$ cat src/rtl/ws2812_tx_if.sv
// Pixel-fetch / serial-status bundle between the display mapping logic and ws2812_tx.
interface ws2812_tx_if #(
  parameter int unsigned IDX_W = 4
);
  logic             start;
  logic [23:0]      pix_grb;
  logic [IDX_W-1:0] pix_idx;
  logic             dout;
  logic             busy;
  logic             done;

  // Upstream side: requests frames and answers pixel lookups.
  modport master (
    output start,
    output pix_grb,
    input  pix_idx,
    input  dout,
    input  busy,
    input  done
  );

  // Transmitter side.
  modport slave (
    input  start,
    input  pix_grb,
    output pix_idx,
    output dout,
    output busy,
    output done
  );
endinterface

$ cat src/rtl/ws2812_tx.sv
// WS2812 strip transmitter: fetches GRB pixels by index, sends them MSB-first with
// pulse-width NRZ coding, then holds the line low for the latch gap.
module ws2812_tx #(
  parameter int unsigned NUM_LEDS     = 12,
  parameter int unsigned IDX_W        = 4,
  parameter int unsigned TBIT         = 62,
  parameter int unsigned T0H          = 20,
  parameter int unsigned T1H          = 40,
  parameter int unsigned RESET_CYCLES = 2600
) (
  input  logic           CLOCK_50,
  input  logic           reset,
  ws2812_tx_if.slave     bus
);

  localparam int unsigned PIX_W   = 24;
  localparam int unsigned BIT_W   = 5;
  localparam int unsigned CNT_MAX = (TBIT > RESET_CYCLES) ? TBIT : RESET_CYCLES;
  localparam int unsigned CNT_W   = $clog2(CNT_MAX + 1);

  localparam logic [IDX_W-1:0] LAST_IDX = IDX_W'(NUM_LEDS - 1);
  localparam logic [CNT_W-1:0] BIT_END  = CNT_W'(TBIT - 1);
  localparam logic [CNT_W-1:0] GAP_END  = CNT_W'(RESET_CYCLES);
  localparam logic [CNT_W-1:0] T0H_C    = CNT_W'(T0H);
  localparam logic [CNT_W-1:0] T1H_C    = CNT_W'(T1H);
  localparam logic [BIT_W-1:0] MSB_BIT  = BIT_W'(PIX_W - 1);

  // Reject illegal timing / strip-length parameters at elaboration.
  if (NUM_LEDS < 1 || NUM_LEDS > (1 << IDX_W) || T0H == 0 || !(T0H < T1H) || !(T1H < TBIT))
  begin : g_bad_params
    $error("ws2812_tx: need 1<=NUM_LEDS<=2^IDX_W and 0<T0H<T1H<TBIT");
  end

  typedef enum logic [1:0] {
    IDLE,
    FETCH,
    SEND,
    GAP
  } state_t;

  state_t             state_q, state_d;
  logic [PIX_W-1:0]   shreg_q, shreg_d;
  logic [BIT_W-1:0]   bit_cnt_q, bit_cnt_d;
  logic [CNT_W-1:0]   cyc_cnt_q, cyc_cnt_d;
  logic [IDX_W-1:0]   pix_idx_q, pix_idx_d;
  logic               last_q, last_d;
  logic               pending_q, pending_d;
  logic               busy_q, busy_d;
  logic               done_q, done_d;
  logic               dout_q, dout_d;

  // State and datapath registers.
  always_ff @(posedge CLOCK_50) begin
    if (reset) begin
      state_q   <= IDLE;
      shreg_q   <= '0;
      bit_cnt_q <= '0;
      cyc_cnt_q <= '0;
      pix_idx_q <= '0;
      last_q    <= 1'b0;
      pending_q <= 1'b0;
      busy_q    <= 1'b0;
      done_q    <= 1'b0;
      dout_q    <= 1'b0;
    end else begin
      state_q   <= state_d;
      shreg_q   <= shreg_d;
      bit_cnt_q <= bit_cnt_d;
      cyc_cnt_q <= cyc_cnt_d;
      pix_idx_q <= pix_idx_d;
      last_q    <= last_d;
      pending_q <= pending_d;
      busy_q    <= busy_d;
      done_q    <= done_d;
      dout_q    <= dout_d;
    end
  end

  // Next-state, bit timing, pixel prefetch and frame sequencing.
  always_comb begin
    state_d   = state_q;
    shreg_d   = shreg_q;
    bit_cnt_d = bit_cnt_q;
    cyc_cnt_d = cyc_cnt_q;
    pix_idx_d = pix_idx_q;
    last_d    = last_q;
    busy_d    = busy_q;
    done_d    = 1'b0;
    pending_d = pending_q | (bus.start & busy_q);
    // Line is high for the first T0H/T1H cycles of each bit period of the current MSB.
    dout_d    = (state_q == SEND) && (cyc_cnt_q < (shreg_q[PIX_W-1] ? T1H_C : T0H_C));

    unique case (state_q)
      IDLE: begin
        if (bus.start) begin
          state_d   = FETCH;
          pix_idx_d = '0;
          busy_d    = 1'b1;
        end
      end

      FETCH: begin
        shreg_d   = bus.pix_grb;
        bit_cnt_d = MSB_BIT;
        cyc_cnt_d = '0;
        last_d    = 1'b0;
        state_d   = SEND;
      end

      SEND: begin
        if (cyc_cnt_q == BIT_END) begin
          cyc_cnt_d = '0;
          if (bit_cnt_q == '0) begin
            if (last_q) begin
              // Park the index on pixel 0 so the next frame's lookup has long settled.
              state_d   = GAP;
              pix_idx_d = '0;
            end else begin
              shreg_d   = bus.pix_grb;
              bit_cnt_d = MSB_BIT;
            end
          end else begin
            shreg_d   = {shreg_q[PIX_W-2:0], 1'b0};
            bit_cnt_d = bit_cnt_q - BIT_W'(1);
            // Last bit of the pixel begins: request the next one a full bit early.
            if (bit_cnt_q == BIT_W'(1)) begin
              if (pix_idx_q == LAST_IDX) begin
                last_d = 1'b1;
              end else begin
                pix_idx_d = pix_idx_q + IDX_W'(1);
              end
            end
          end
        end else begin
          cyc_cnt_d = cyc_cnt_q + CNT_W'(1);
        end
      end

      GAP: begin
        if (cyc_cnt_q == GAP_END) begin
          done_d    = 1'b1;
          pending_d = 1'b0;
          if (pending_q || bus.start) begin
            state_d   = FETCH;
            pix_idx_d = '0;
            busy_d    = 1'b1;
          end else begin
            state_d = IDLE;
            busy_d  = 1'b0;
          end
        end else begin
          cyc_cnt_d = cyc_cnt_q + CNT_W'(1);
        end
      end

      default: begin
        state_d = IDLE;
        busy_d  = 1'b0;
      end
    endcase
  end

  assign bus.pix_idx = pix_idx_q;
  assign bus.dout    = dout_q;
  assign bus.busy    = busy_q;
  assign bus.done    = done_q;

endmodule

$ cat src/flat_wrapper.sv
// flat-port wrapper written by rule: the top's interface ports become plain ports
module ws2812_tx_flat 
#(
  parameter int unsigned NUM_LEDS     = 12,
  parameter int unsigned IDX_W        = 4,
  parameter int unsigned TBIT         = 62,
  parameter int unsigned T0H          = 20,
  parameter int unsigned T1H          = 40,
  parameter int unsigned RESET_CYCLES = 2600
)
  (CLOCK_50, reset, bus_start, bus_pix_grb, bus_pix_idx, bus_dout, bus_busy, bus_done);
  ws2812_tx_if #(.IDX_W(IDX_W)) bus_i ();
  input  logic CLOCK_50;
  input  logic reset;
  input wire logic [$bits(bus_i.start)-1:0] bus_start;
  input wire logic [$bits(bus_i.pix_grb)-1:0] bus_pix_grb;
  output wire logic [$bits(bus_i.pix_idx)-1:0] bus_pix_idx;
  output wire logic [$bits(bus_i.dout)-1:0] bus_dout;
  output wire logic [$bits(bus_i.busy)-1:0] bus_busy;
  output wire logic [$bits(bus_i.done)-1:0] bus_done;
  assign bus_i.start = bus_start;
  assign bus_i.pix_grb = bus_pix_grb;
  assign bus_pix_idx = bus_i.pix_idx;
  assign bus_dout = bus_i.dout;
  assign bus_busy = bus_i.busy;
  assign bus_done = bus_i.done;
  ws2812_tx #(.NUM_LEDS(NUM_LEDS), .IDX_W(IDX_W), .TBIT(TBIT), .T0H(T0H), .T1H(T1H), .RESET_CYCLES(RESET_CYCLES)) u_core (.CLOCK_50(CLOCK_50), .reset(reset), .bus(bus_i));
endmodule
$ cat config.mk
export PLATFORM = asap7
export DESIGN_NAME = ws2812_tx_flat
export DESIGN_NICKNAME = d
export VERILOG_FILES = /design/src/rtl/ws2812_tx_if.sv /design/src/rtl/ws2812_tx.sv /design/src/flat_wrapper.sv
export SDC_FILE = /design/constraint.sdc
export NUM_CORES = 1
export LEC_CHECK = 0
export BUFFER_PORTS_ARGS = -buffer_cell BUFx4_ASAP7_75t_R
export CAP_MARGIN = 10
export CORE_MARGIN = 1
export CORE_UTILIZATION = 33
export CORNER = TC
export DETAILED_ROUTE_END_ITERATION = 12
export PLACE_DENSITY_LB_ADDON = 0.15
export REMOVE_ABC_BUFFERS = 1
export SLEW_MARGIN = 20
export SYNTH_ARGS = -nofsm -noshare
export SYNTH_HDL_FRONTEND = slang
export SYNTH_SLANG_ARGS = --single-unit
$ cat constraint.sdc
# times in ps, capacitances in fF
create_clock -name CLOCK_50 -period 470 [get_ports CLOCK_50]
set_input_delay 0 -clock CLOCK_50 [delete_from_list [all_inputs] [get_ports CLOCK_50]]
set_output_delay 0 -clock CLOCK_50 [all_outputs]
set_load 2 [all_outputs]
==> reports/results.tsv <==
stage	metric	value	unit
status	status	finished, final reports clean	
detailed_routing	wl_per_cell	1.62	um
critical_path	cp_top_family	compound AO/OA/AOI/OAI gates	
synth	ys_ff_latch	52	
die	start_util	34.3	%
synth	ys.flop_type	DFFHQNx1	
detailed_routing	drt_iter0_drc	60	
critical_path	timing.rr.start	u_core.bit_cnt_q[0]$_SDFFE_PP0P_	
global_route	gr-total-overflow	0	
layout	nFillCells	601	
critical_path	critical-path-slowest-cell	AO32x2	
sta	fin_setup_tns	0	ps
synth	netlist_area	39.0	sq um
placement	port_buffers	33	
critical_path	arrival	417	ps
critical_path	r2r_end	u_core.shreg_q[9]$_SDFFE_PP0P_	
detailed_routing	dr.pass1.iters	3	
layout	multi_input_area	21.2	sq um
critical_path	path_cells	AND5x2 > AOI211x1 > AO32x2 > OA211x2 > AOI211x1 > BUFx2	
synth	yosys.cell_types.count	34	
min_path	min_path_type	input pin to flop	
global_route	grt_pass1_wl	1210	um
detailed_routing	vias_per_cell	6.25	
synth	synthArstFlopShare	0	%
sta	post-route-min-period	366	ps
clocking	clkSinkCount	52	
critical_path	r2r.worst_path.cells	6	
critical_path	crit_path_end_kind	flop	
critical_path	crit_buf_inv	1	
layout	syn_to_final_growth	23.5	%
clocking	root_buffer	BUFx4	
detailed_routing	num_vias	2730	
sta	skew	4.07	ps
die	pin_count	34	
layout	seq_area	15.2	sq um
die	die_w	12.9	um
sta	finalHoldViolCount	0	
global_route	grt_use_total	5.47	%
die	die_y	12.9	um
critical_path	path_class	flop to flop	
sta	max_freq	2.73	GHz
min_path	min_path_cells	3	
sta	rsz0062_at_grt	false	
power_and_ir_drop	power.density	7480	nW/um^2
min_path	hold-path-endpoint	u_core.state_q[1]$_SDFFE_PP0P_	
sta	slew_viol_final	0	
synth	syn_inst	283	
synth	yosysWarnings	1	
critical_path	crit_path_max_fanout	31	
critical_path	slowest_delay	81	ps
placement	preCtsSetupSlack	130	ps
critical_path	worst_setup_path_start_kind	flop	
placement	gp_congestion	0.523	
power_and_ir_drop	leakagePower	0.0410	uW
detailed_routing	ant_nets	0	
clocking	cts_buffer_depth	2	
sta	max_slew_margin	59.6	%
clocking	cts_buffers	5	
critical_path	cp.required	521	ps
min_path	min_from	reset	
power_and_ir_drop	ir_worst_vdd	3.09	mV
placement	dp_cells	378	
synth	syn_area_per_cell	0.138	sq um
sta	setup_viol	0	
clocking	clkTransAtPathRegs	28	ps
clocking	postCtsSetupBuffers	0	
sta	post-route-period-util	77.9	%
sta	tightest_slew	129	ps
layout	n_antenna_cell	0	
synth	yosysSeqAreaShare	38.9	%
die	core_area	114	sq um
critical_path	ff2ff_setup_slack	104	ps
global_route	grt_max_degree	36	
layout	nets	385	
clocking	clkLatencyLatePin	59	ps
sta	setup_ws	104	ps
clocking	cts_tree	built	
detailed_routing	routed_wl	707	um
layout	stdcell_count	437	
global_route	grt_pass1_vias	2714	
clocking	cts-resized-gates	0	
die	dieArea	166	sq um
critical_path	cpMostUsedCell	AOI211x1	
layout	drive_gt1_share	41.5	%
clocking	htreeDepth	2	
placement	dpl.hpwl	456	um
detailed_routing	drc	0	
die	row_count	39	
run	drv_cap	0	
## cells in the final DEF, fill, tap and decap left out, types with 2 or more instances in the layout
cell / n
NAND2x1: 37
BUFx3: 2
BUFx2: 51
AND4x1: 7
AND2x2: 8
AO32x1: 4
AND3x2: 2
AOI21x1: 3
DFFHQNx1: 52
OAI21x1: 7
BUFx4: 38
INVx1: 23
AO21x1: 6
OR3x1: 7
AOI211x1: 26
OR4x1: 2
OR2x2: 3
AND5x1: 2
NOR2x1: 10
OA21x2: 10
AND3x1: 19
OA211x2: 25
## sequential cells by signal (all words and copies together) (netlist names)
signal and flops:
u_core.bus.dout 1, u_core.shreg_q 24, u_core.bus.busy 1, u_core.bit_cnt_q 5, u_core.pending_q 1, u_core.bus.pix_idx 4, u_core.bus.done 1, u_core.state_q 2
u_core.last_q 1, u_core.cyc_cnt_q 12
## Yosys cell counts (all sizes together), types with 3 or more instances
| cell | n | area (sq um) |
|---|---|---|
| INV | 23 | 1.01 |
| AND3 | 21 | 1.87 |
| OA21 | 10 | 1.02 |
| AOI211 | 26 | 4.55 |
| AOI21 | 3 | 0.350 |
| AND5 | 3 | 0.525 |
| NOR2 | 11 | 1.02 |
| OAI21 | 7 | 0.816 |
| AO32 | 5 | 0.598 |
| BUF | 18 | 1.62 |
| OR4 | 3 | 0.321 |
| OA211 | 25 | 2.92 |
| OR2 | 3 | 0.262 |
| OR3 | 7 | 0.612 |
| AND4 | 7 | 0.714 |
| DFFHQN | 52 | 15.2 |
| AO21 | 6 | 0.525 |
| NAND2 | 37 | 3.24 |
| AND2 | 9 | 0.846 |
## stage by stage
stage | hold WS [ps] | util [%] | cell area [sq um] | total power [uW]
5_1_grt | 12.6 | 42.3 | 48.1 | 372
4_1_cts | 8.42 | 42.3 | 48.1 | 363
2_1_floorplan | -4.31 | - | 37.4 | 240
6_report | 7.67 | 42.3 | 48.1 | 360
3_5_place_dp | 49.2 | 38.0 | 43.2 | 259
3_3_place_gp | 48.3 | 38.0 | 43.2 | 259
## how the worst max path moves through the flow
stage / startpoint / end / slack [ps] / cells after the start
after floorplan: u_core.state_q[0]$_SDFFE_PP0P_ / u_core.bus.pix_idx[3]$_SDFFE_PP0P_ / 34 / 5
after global placement: u_core.bit_cnt_q[0]$_SDFFE_PP0P_ / u_core.shreg_q[15]$_SDFFE_PP0P_ / 129 / 5
after detailed placement: u_core.bit_cnt_q[0]$_SDFFE_PP0P_ / u_core.shreg_q[15]$_SDFFE_PP0P_ / 130 / 5
after CTS: u_core.bit_cnt_q[0]$_SDFFE_PP0P_ / u_core.shreg_q[1]$_SDFFE_PP0P_ / 106 / 6
after global routing: u_core.state_q[0]$_SDFFE_PP0P_ / u_core.shreg_q[9]$_SDFFE_PP0P_ / 91 / 6
final: u_core.bit_cnt_q[0]$_SDFFE_PP0P_ / u_core.shreg_q[9]$_SDFFE_PP0P_ / 104 / 6
## cell families (layout without fill, tap and decap cells)
| kind of cell | Yosys count | count (layout) | synth area share (%) |
|---|---|---|---|
| xor+xnor | 1 | 1 | 0.412 |
| buf+inv | 41 | 117 | 6.73 |
| flops | 52 | 52 | 38.9 |
| simple gates | 103 | 103 | 24.8 |
| compound gates | 86 | 86 | 29.1 |
## tightest hold or removal path, stage by stage
cell,delay [ps]
BUFx2,13
BUFx4,41
AOI211x1,23
## power breakdown
| part | total, uW | internal [uW] | switching (uW) |
|---|---|---|---|
| Sequential | 168 | 155 | 12.7 |
| Combinational | 98.3 | 50.0 | 48.2 |
| Clock | 94.0 | 50.3 | 43.7 |
## cell type report
class	instances	area share, %
Timing Repair Buffer	86	15.1
Sequential cell	52	31.5
Clock inverter	1	0.152
Multi-Input combinational cell	190	44.0
Inverter	23	2.09
Clock buffer	7	2.39
Tap cell	78	4.73
## routing by layer
metal / vias to the layer above / wire [um] / track usage [%]
M5: 0 / 15 / 1.47
M4: 19 / 38 / 1.69
M1: 1172 / - / -
M6: 0 / 0 / 0
M7: - / 0 / 0
M2: 1450 / 313 / 13.1
M3: 89 / 341 / 10.5
## repair_timing
item / CTS / global route
hold endpoints to repair: 27 / 0
setup endpoints to repair: 0 / 0
hold buffers: 51 / 0
Power figures use the tool's default switching activity.
